## config.mk

```make
export PLATFORM = asap7
export DESIGN_NAME = matrix_activation
export DESIGN_NICKNAME = d
export VERILOG_FILES = /design/src/rtl/matrix_activation_pkg.sv /design/src/rtl/matrix_activation_alu.sv /design/src/rtl/matrix_activation.sv
export SDC_FILE = /design/constraint.sdc
export NUM_CORES = 1
export LEC_CHECK = 0
export BUFFER_PORTS_ARGS = -buffer_cell BUFx2_ASAP7_75t_R
export CORE_MARGIN = 2.5
export CORE_UTILIZATION = 40
export CORNER = TC
export CTS_BUF_LIST = BUFx8_ASAP7_75t_R
export DETAILED_ROUTE_END_ITERATION = 8
export PLACE_DENSITY = 0.67
export SYNTH_ARGS = -nofsm -noshare
export SYNTH_HDL_FRONTEND = slang
export SYNTH_SLANG_ARGS = --single-unit
```

## constraint.sdc

```tcl
# times in ps, capacitances in fF
create_clock -name clk -period 340 [get_ports clk]
set_input_delay 68 -clock clk [delete_from_list [all_inputs] [get_ports clk]]
set_output_delay 68 -clock clk [all_outputs]
set_load 2 [all_outputs]
```

## src/rtl/matrix_activation_pkg.sv

```systemverilog
// Shared definitions for the activation engine: data width, memory request
// codes, activation function codes, the accelerator-top operation code and
// the engine state type.
package matrix_activation_pkg;

  localparam int unsigned TYPE_BW = 32;

  // Memory controller request codes
  localparam logic [1:0] MEM_NONE  = 2'b00;
  localparam logic [1:0] MEM_READ  = 2'b01;
  localparam logic [1:0] MEM_WRITE = 2'b11;

  // Activation function codes (low two bits of the header F word)
  localparam logic [1:0] ACT_RELU  = 2'd0;
  localparam logic [1:0] ACT_SAT8  = 2'd1;
  localparam logic [1:0] ACT_LEAKY = 2'd2;
  localparam logic [1:0] ACT_IDENT = 2'd3;

  // Operation code used by the accelerator top to select this engine
  localparam int unsigned OP_ACT = 3;

  typedef enum logic [2:0] {
    StIdle,
    StRdCnt,
    StRdFn,
    StRdEl,
    StCalc,
    StWrEl,
    StGap,
    StFin
  } act_state_e;

endpackage

```

## src/rtl/matrix_activation_alu.sv

```systemverilog
// act_alu: purely combinational element-wise activation on a signed word.
// Ports:
//   x_i  - signed input element
//   fn_i - activation code (ReLU, int8 saturation, leaky ReLU, identity)
//   y_o  - signed result
module act_alu
  import matrix_activation_pkg::*;
#(
  parameter int unsigned LEAKY_SHIFT = 3
) (
  input  logic [TYPE_BW-1:0] x_i,
  input  logic [1:0]         fn_i,
  output logic [TYPE_BW-1:0] y_o
);

  logic signed [TYPE_BW-1:0] xs;
  assign xs = signed'(x_i);

  always_comb begin
    y_o = x_i;
    unique case (fn_i)
      ACT_RELU: begin
        if (xs < 0) y_o = '0;
      end
      ACT_SAT8: begin
        if (xs > 32'sd127)       y_o = 32'd127;
        else if (xs < -32'sd128) y_o = 32'hFFFF_FF80;
      end
      ACT_LEAKY: begin
        // Arithmetic shift floors toward -inf, so -1 stays -1
        if (xs < 0) y_o = xs >>> LEAKY_SHIFT;
      end
      default: ; // identity
    endcase
  end

endmodule

```

## src/rtl/matrix_activation.sv

```systemverilog
// matrix_activation: reads a header (count N, function F) and N elements from
// the shared SRAM, applies the selected activation and writes each result back
// in place. Uses the mem_operation / mem_opdone handshake of the other engines.
// Ports:
//   clk, reset     - system clock, synchronous active-high reset
//   enable         - starts and holds a job while high
//   done           - job complete, held until enable falls
//   addr_o, data_o - request address and write data
//   data_i         - read data, valid while mem_opdone is high
//   mem_opdone     - one-cycle completion pulse from the controller
//   mem_operation  - request code (none / read / write)
module matrix_activation
  import matrix_activation_pkg::*;
#(
  parameter logic [TYPE_BW-1:0] HDR_ADDR    = 32'h0,
  parameter int unsigned        MAX_COUNT   = 254,
  parameter int unsigned        LEAKY_SHIFT = 3
) (
  input  logic               clk,
  input  logic               reset,
  input  logic               enable,
  output logic               done,
  output logic [TYPE_BW-1:0] addr_o,
  input  logic [TYPE_BW-1:0] data_i,
  output logic [TYPE_BW-1:0] data_o,
  input  logic               mem_opdone,
  output logic [1:0]         mem_operation
);

  localparam int unsigned CntW = $clog2(MAX_COUNT + 1);

  act_state_e           state_q, state_d, pend_q, pend_d;
  logic [CntW-1:0]      cnt_q, cnt_d, idx_q, idx_d;
  logic [1:0]           fn_q, fn_d;
  logic [TYPE_BW-1:0]   x_q, x_d, y_q, y_d;
  logic                 abort_q, abort_d;
  logic                 abort_now;
  logic [TYPE_BW-1:0]   el_addr;
  logic [TYPE_BW-1:0]   y_alu;

  act_alu #(
    .LEAKY_SHIFT(LEAKY_SHIFT)
  ) u_act_alu (
    .x_i (x_q),
    .fn_i(fn_q),
    .y_o (y_alu)
  );

  assign el_addr   = HDR_ADDR + 32'd2 + TYPE_BW'(idx_q);
  // Once enable drops with a request in flight, finish that request and stop
  assign abort_now = abort_q | ~enable;

  always_comb begin
    state_d       = state_q;
    pend_d        = pend_q;
    cnt_d         = cnt_q;
    idx_d         = idx_q;
    fn_d          = fn_q;
    x_d           = x_q;
    y_d           = y_q;
    abort_d       = abort_q;
    done          = 1'b0;
    mem_operation = MEM_NONE;
    addr_o        = '0;
    data_o        = '0;

    unique case (state_q)
      StIdle: begin
        abort_d = 1'b0;
        if (enable) begin
          state_d = StRdCnt;
          idx_d   = '0;
        end
      end
      StRdCnt: begin
        mem_operation = MEM_READ;
        addr_o        = HDR_ADDR;
        if (!enable) abort_d = 1'b1;
        if (mem_opdone) begin
          cnt_d   = (data_i > TYPE_BW'(MAX_COUNT)) ? CntW'(MAX_COUNT) : data_i[CntW-1:0];
          pend_d  = StRdFn;
          state_d = abort_now ? StIdle : StGap;
        end
      end
      StRdFn: begin
        mem_operation = MEM_READ;
        addr_o        = HDR_ADDR + 32'd1;
        if (!enable) abort_d = 1'b1;
        if (mem_opdone) begin
          fn_d    = data_i[1:0];
          pend_d  = (cnt_q == '0) ? StFin : StRdEl;
          state_d = abort_now ? StIdle : StGap;
        end
      end
      StRdEl: begin
        mem_operation = MEM_READ;
        addr_o        = el_addr;
        if (!enable) abort_d = 1'b1;
        if (mem_opdone) begin
          x_d     = data_i;
          pend_d  = StCalc;
          state_d = abort_now ? StIdle : StGap;
        end
      end
      StCalc: begin
        if (!enable) begin
          state_d = StIdle;
        end else begin
          y_d     = y_alu;
          state_d = StWrEl;
        end
      end
      StWrEl: begin
        mem_operation = MEM_WRITE;
        addr_o        = el_addr;
        data_o        = y_q;
        if (!enable) abort_d = 1'b1;
        if (mem_opdone) begin
          idx_d   = idx_q + CntW'(1);
          pend_d  = ((idx_q + CntW'(1)) == cnt_q) ? StFin : StRdEl;
          state_d = abort_now ? StIdle : StGap;
        end
      end
      StGap: begin
        // Idle cycle so the controller's opdone-clear cycle sees no request
        state_d = enable ? pend_q : StIdle;
      end
      StFin: begin
        done = 1'b1;
        if (!enable) state_d = StIdle;
      end
      default: state_d = StIdle;
    endcase
  end

  always_ff @(posedge clk) begin
    if (reset) begin
      state_q <= StIdle;
      pend_q  <= StIdle;
      cnt_q   <= '0;
      idx_q   <= '0;
      fn_q    <= '0;
      x_q     <= '0;
      y_q     <= '0;
      abort_q <= 1'b0;
    end else begin
      state_q <= state_d;
      pend_q  <= pend_d;
      cnt_q   <= cnt_d;
      idx_q   <= idx_d;
      fn_q    <= fn_d;
      x_q     <= x_d;
      y_q     <= y_d;
      abort_q <= abort_d;
    end
  end

endmodule
```

==> impl_results.md, run 1 <==
- TritonRoute pass-1 iters: 4
- Ports: ~100
- Crit path largest cell delay: about 61 ps
- Crit path launch: idx_q[1]
- Slew HR: between 40% and 50%
- Failing checks: negative setup slack
- Slowest cell on the critical path: DFFHQNx1
- Max VDD drop: ~3.2 mV
- Peak Freq: just under 3000 MHz
- Die H: between 15 and 20 µm
- Starting Density: between 40% and 50%
- Clock share of power: about 38%
- Antenna diodes: 0
- CP startpoint kind: flop
- Vias in the first global route: between 4000 and 5000
- CTS H-Tree Depth: 3
- Post-synth top area share: between 30% and 40%
- DRC viols: 0
- Nets: 643
- WL final: roughly 1800 µm
- Max Cap Viol: 0
- Worst hold path class: primary input to flop
- Wire per inst: about 2.5 µm
- Data required time at the worst endpoint: between 200 and 300 ps
- Maximum number of pins on one net before global-route repair: 66
- Switching Share: between 20% and 30%
- Cell Rows: 49
- RSZ-0062 raised after global routing: yes
- DR WL M3: just over 800 µm
- Area Overhead vs Synth: 13.7%
- First DRT Iteration DRCs: between 150 and 200
- Share of cells above drive strength 1: between 40% and 50%
- Worst Path Max Fanout: 3
- Cell-internal power: 0.000454 W
- Setup CP Type: flop to output pin
- Comb pwr share: a little under a tenth
- WL M2: 659 µm
- Placement Setup Slack: between 30 and 40 ps
- Unique masters post-synth: 35
- Top cells by area, synth: DFFHQNx1 35%, AOI221x1 8.1%, OA211x2 7.6%, NAND2x1 6.7%, BUFx2 6.0%
- Overall routing resource usage: 6.10%
- Worst-path clk slew: 20 ps
- Vias per cell: 7.49
- Net switching power: between 0.00015 and 0.0002 W
- DP HPWL: about 1300 µm
- Outcome: finished, violations left
- Cells after Synth: 533
- Routability cong.: roughly 0.54
- Largest area contributor in the netlist: DFFHQNx1
- Sink Count: 89
- CTS tree: done
- First-pass GRT wire length: 2690 µm
- Reg power frac: between 50% and 60%
- Placed insts: 684
- Die W: approximately 19 µm
- Post-route insts no fill: a little over 700
- Area after DPL: roughly 80 µm²
- CTS Buf Count: 9
- Design area: between 80 and 90 µm²
- Overflow after GRT: 0
- DR WL M4: around 200 µm
- Final total power: slightly above 0.0006 W
- # setup viols final: 2
- Fin crit period: about 340 ps
- Final WS setup: -4.14 ps
- Power Dens Cells: about 7400 nW/µm²
- Async SR Flop Fraction: 0%
- Synthesized cell area: around 73 µm²
- Final hold violation count: 0
- Syn_area_per_cell: roughly 0.14 µm²
- P_leak: 80.0 nW
- Clk buf depth: 2
- Number of port buffers: just under 80
- Synth cell count leaders: 89 x DFFHQNx1, 60 x BUFx2, 56 x NAND2x1, 48 x OA211x2, 36 x NOR2x1
- Reg-to-Reg Start: state_q[0]
- ANT nets after route: 0
- Via Count: ~5300
- Crit path capture type: output pin
- Tcrit/Tclk final: 101%
- Clock Latency Late Sink: about 56 ps
- CP Data Arrival Time: between 200 and 300 ps
- CORE AREA: 179 µm²
- YS warnings: 1
- Worst Tran Pin Value: about 180 ps
- Hold Startpoint: data_i[23]
- Pins Over Slew Limit: 0
- Main synth FF type: DFFHQNx1
- Setup Skew: 3.96 ps
- Count leader, synth: DFFHQNx1
- Worst-path cell chain: OR4x1 -> OR2x2 -> NOR2x1 -> XNOR2x2 -> AND2x4 -> BUFx6f
- FF+latch count, synth: a little under 90
- Depth of the worst register-to-register path: 6
- Die area: about 340 µm²
- CTS Hold Buffers Added: 0
- Post-synthesis sequential area ratio: 35.4%
- Worst hold stages: 2
- Cell chosen for the clock root: BUFx8
[power by group through the flow]
stage	Sequential [W]	Clock, W	Combinational, W
3_5_place_dp	0.000337	0	0.0000549
6_report	0.000324	0.000234	0.0000581
5_1_grt	0.000324	0.000246	0.0000611
4_1_cts	0.000324	0.000237	0.0000568
3_3_place_gp	0.000337	0	0.0000544
2_1_floorplan	0.000335	0	0.0000466
[registers in the layout, indices dropped and copies added, names as in the netlist]
signal	flops
state_q	3
x_q	32
idx_q	8
pend_q	3
y_q	32
fn_q	2
cnt_q	8
abort_q	1
[layout by cell type (no fill, tap or decap), types with 22 or more instances in the layout]
master    instances
DFFHQNx1         88
BUFx2            76
NAND2x1          55
OA211x2          48
NOR2x1           36
AOI221x1         29
BUFx3            27
OA21x2           24
TIELOx1          23
OA22x2           22
[critical path: cells and delay by family, from the launching register on]
kind,cells,cell delay [ps]
simple gates,4,105
xor+xnor,1,39
buf+inv,1,17
flops,1,60
[repair_timing]
| item | CTS | global route |
|---|---|---|
| setup buffers | 6 | 4 |
| setup endpoints to repair | 40 | 29 |
| gates cloned | 0 | 0 |
| resized for setup | 8 | 7 |
| hold endpoints to repair | 0 | 0 |
| pin swaps | 3 | 6 |
[metrics by stage]
step | util, % | hold slack [ps] | setup TNS [ps]
CTS | 46.4 | 42.3 | -9.27
global route | 46.7 | 40.5 | -29.6
floorplan | - | 58.6 | 0
global placement | 44.5 | 61.0 | 0
detailed placement | 44.5 | 61.3 | 0
finish | 46.7 | 43.9 | -4.68
[per-layer routing]
layer  vias to the layer above  part of all wire (%)  GRT usage (%)
M2                        2883                    37           12.9
M5                           0                   4.1           1.78
M7                           -                     0              0
M6                           0                     0              0
M3                         304                    47           11.8
M4                          60                    11           3.32
M1                        2069                     -              -
[path summary, 6_finish.rpt]
kind / end / slack (ps)
worst max-delay path: addr_o[7] / -4
worst min-delay path: x_q[23] / 44
worst max register to register: y_q[21] / 30
worst min register to register: y_q[30] / 61
[final cells by class]
cell class	count	area [µm²]
clock buffers	10	1.75
clock inverters	6	0.816
fillers	901	95.2
inverters	17	0.773
multi-input cells	359	41.5
flip-flops and latches	89	26.0
well taps	98	2.86
tie cells	23	1.01
repair buffers	108	8.69
[logic make-up (layout without fill, tap and decap cells)]
kind of cell,Yosys count,in the layout,synth area share (%)
compound gates,155,155,28.9
xor+xnor,19,19,4.19
buf+inv,84,141,8.11
flops,89,89,35.4
other cells,1,23,0.0596
simple gates,185,185,23.3
Note: power is estimated with default switching activity, not from simulation.
==> run 2, diff against run 1 <==
--- a/config.mk
+++ b/config.mk
@@ -8,3 +8,3 @@
 export BUFFER_PORTS_ARGS = -buffer_cell BUFx2_ASAP7_75t_R
-export CORE_MARGIN = 2.5
+export CORE_MARGIN = 0.75
 export CORE_UTILIZATION = 40
@@ -13,2 +13,3 @@
 export DETAILED_ROUTE_END_ITERATION = 8
+export GPL_ROUTABILITY_DRIVEN = 1
 export PLACE_DENSITY = 0.67
==> constraint.sdc (replaced) <==
# times in ps, capacitances in fF
create_clock -name clk -period 340 [get_ports clk]
set_input_delay 17 -clock clk [delete_from_list [all_inputs] [get_ports clk]]
set_output_delay 17 -clock clk [all_outputs]
set_load 2 [all_outputs]
==> impl_results.md, run 2 (synthesis gave the netlist of run 1 again) <==
- Outcome: completed (was finished, violations left)
- Fillers: 875 (was 901)
- Switching Share: 27.0% (was 26.3%)
- Pins Over Slew Limit: 0 (unchanged)
- DRC viols: 0 (unchanged)
- Most frequent cells in the layout: 111 x BUFx2, 88 x DFFHQNx1, 56 x NAND2x1 (was 88 x DFFHQNx1, 76 x BUFx2, 55 x NAND2x1)
- P_leak: 79.7 nW (was 80.0 nW)
- TritonRoute pass-1 iters: 6 (was 4)
- Crit path largest cell delay: 58 ps (was 61 ps)
- Starting Density: 41.1% (unchanged)
- CTS H-Tree Depth: 3 (unchanged)
- Maximum number of pins on one net before global-route repair: 66 (unchanged)
- CP Data Arrival Time: 311 ps (was 276 ps)
- WL final: 1570 µm (was 1760 µm)
- Cell chosen for the clock root: BUFx8 (unchanged)
- CORE AREA: 179 µm² (unchanged)
- Wire per inst: 2.14 µm (was 2.48 µm)
- ANT nets after route: 0 (unchanged)
- CP startpoint kind: flop (unchanged)
- Vias in the first global route: 5015 (was 4961)
- Fin crit period: 328 ps (was 344 ps)
- Overall routing resource usage: 8.51% (was 6.10%)
- # setup viols final: 0 (was 2)
- Design area: 84.6 µm² (was 83.4 µm²)
- Clock Latency Late Sink: 56 ps (about the same)
- Share of cells above drive strength 1: 44.2% (was 42.5%)
- Worst-path clk slew: 19 ps (was 20 ps)
- Vias per cell: 7.65 (was 7.49)
- First DRT Iteration DRCs: 123 (was 166)
- Antenna diodes: 0 (unchanged)
- DR WL M4: 139 µm (was 199 µm)
- Area after DPL: 79.6 µm² (was 79.5 µm²)
- Sink Count: 89 (unchanged)
- Clk buf depth: 2 (unchanged)
- Net switching power: 0.000167 W (was 0.000162 W)
- Reg power frac: 52.5% (was 52.6%)
- Clock share of power: 37.5% (was 38.0%)
- Max Cap Viol: 0 (unchanged)
- Die W: 15.0 µm (was 18.5 µm)
- Area Overhead vs Synth: 15.3% (was 13.7%)
- Worst Tran Pin Value: 152 ps (was 184 ps)
- Tcrit/Tclk final: 96.5% (was 101%)
- Comb pwr share: 10.0% (was 9.4%)
- # Post-CTS Setup Buffers: 0 (was 6)
- Nets: 665 (was 643)
- Setup Skew: 3.56 ps (was 3.96 ps)
- Max VDD drop: 2.98 mV (was 3.17 mV)
- Largest regs: x_q (32), y_q (32) (unchanged)
- Final total power: 0.000617 W (was 0.000616 W)
- Most common cell after layout, fill and taps aside: BUFx2 (was DFFHQNx1)
- CTS tree: done (unchanged)
- Overflow after GRT: 0 (unchanged)
- Cell Rows: 49 (unchanged)
- Data required time at the worst endpoint: 323 ps (was 272 ps)
- Depth of the worst register-to-register path: 5 (was 6)
- Via Count: 5598 (was 5316)
- Peak Freq: 3050 MHz (was 2910 MHz)
- Setup CP Type: flop to output pin (unchanged)
- Slew HR: 52.4% (was 42.5%)
- Setup TNS Final: 0 ps (was -4.68 ps)
- Worst-path cell chain: BUFx6f -> OR4x1 -> OR2x2 -> NOR2x1 -> XNOR2x2 -> AND2x2 -> BUFx2 (was OR4x1 -> OR2x2 -> NOR2x1 -> XNOR2x2 -> AND2x4 -> BUFx6f)
- Worst Path Max Fanout: 9 (was 3)
- CTS Buf Count: 9 (unchanged)
- Number of port buffers: 79 (unchanged)
- RSZ-0062 raised after global routing: no (was yes)
- DP HPWL: 1130 µm (was 1340 µm)
- WL M2: 627 µm (was 659 µm)
- Die area: 226 µm² (was 344 µm²)
- Cell-internal power: 0.000450 W (was 0.000454 W)
- Die H: 15.0 µm (was 18.5 µm)
- Slowest cell on the critical path: DFFHQNx1 (unchanged)
- Routability cong.: 0.565 (was 0.543)
- Ports: 103 (unchanged)
- Worst hold stages: 3 (was 2)
- DR WL M3: 754 µm (was 831 µm)
- First-pass GRT wire length: 2500 µm (was 2690 µm)
- Final hold violation count: 0 (unchanged)
- Crit path capture type: output pin (unchanged)
- Worst hold path class: primary input to flop (unchanged)
- Power Dens Cells: 7300 nW/µm² (was 7390 nW/µm²)
run 2: repair_timing:
item                                   in CTS  in global routing
endpoints found under the hold margin      41                  0
pin swaps                                   0                  0
gates resized for setup                     1                  3
hold buffers                               32                  0
setup endpoints to repair                   3                 11
run 2: layout make-up:
| cell class | count | area (µm²) | share of cell area [%] |
|---|---|---|---|
| clock buffers | 9 | 1.57 | 1.86 |
| clock inverters | 7 | 0.962 | 1.14 |
| multi-input cells | 359 | 41.4 | 48.9 |
| well taps | 98 | 2.86 | 3.38 |
| flip-flops and latches | 89 | 26.0 | 30.7 |
| repair buffers | 130 | 10.1 | 11.9 |
| inverters | 17 | 0.758 | 0.896 |
| tie cells | 23 | 1.01 | 1.19 |
run 2: worst max-delay path, delay by kind of cell, from the launching register on:
| family | cells | cell delay, ps |
|---|---|---|
| simple gates | 4 | 111 |
| flops | 1 | 58 |
| buf+inv | 2 | 49 |
| xor+xnor | 1 | 37 |
run 2: power by group through the flow:
stage,clock network (W),logic [W],registers (W)
floorplan,0,0.0000466,0.000335
global placement,0,0.0000544,0.000337
detailed placement,0,0.0000548,0.000337
CTS,0.000235,0.0000612,0.000325
global route,0.000245,0.0000647,0.000324
finish,0.000231,0.0000615,0.000324
run 2: path summary, 6_finish.rpt:
path,start,end,slack [ps]
max,idx_q[2],addr_o[7],12
min,mem_opdone,pend_q[0],6
max reg2reg,idx_q[4],pend_q[2],47
min reg2reg,y_q[29],y_q[29],61
run 2: per-layer routing:
layer / track usage [%] / vias to the layer above / share of wire (%)
M1: - / 2112 / -
M2: 20.1 / 3061 / 40
M3: 16.7 / 360 / 48
M4: 2.43 / 65 / 8.9
M5: 2.19 / 0 / 3.0
M6: 0 / 0 / 0
M7: 0 / - / 0
run 2: metrics by stage:
step / setup slack [ps] / instances / utilization [%] / hold WS (ps)
global route: 0.628 / 732 / 47.4 / 3.88
finish: 11.9 / 732 / 47.4 / 5.75
detailed placement: 57.4 / 684 / 44.6 / 54.4
CTS: 9.20 / 732 / 47.3 / 3.92
global placement: 58.7 / 684 / 44.6 / 54.2
floorplan: 63.3 / 555 / - / 36.4
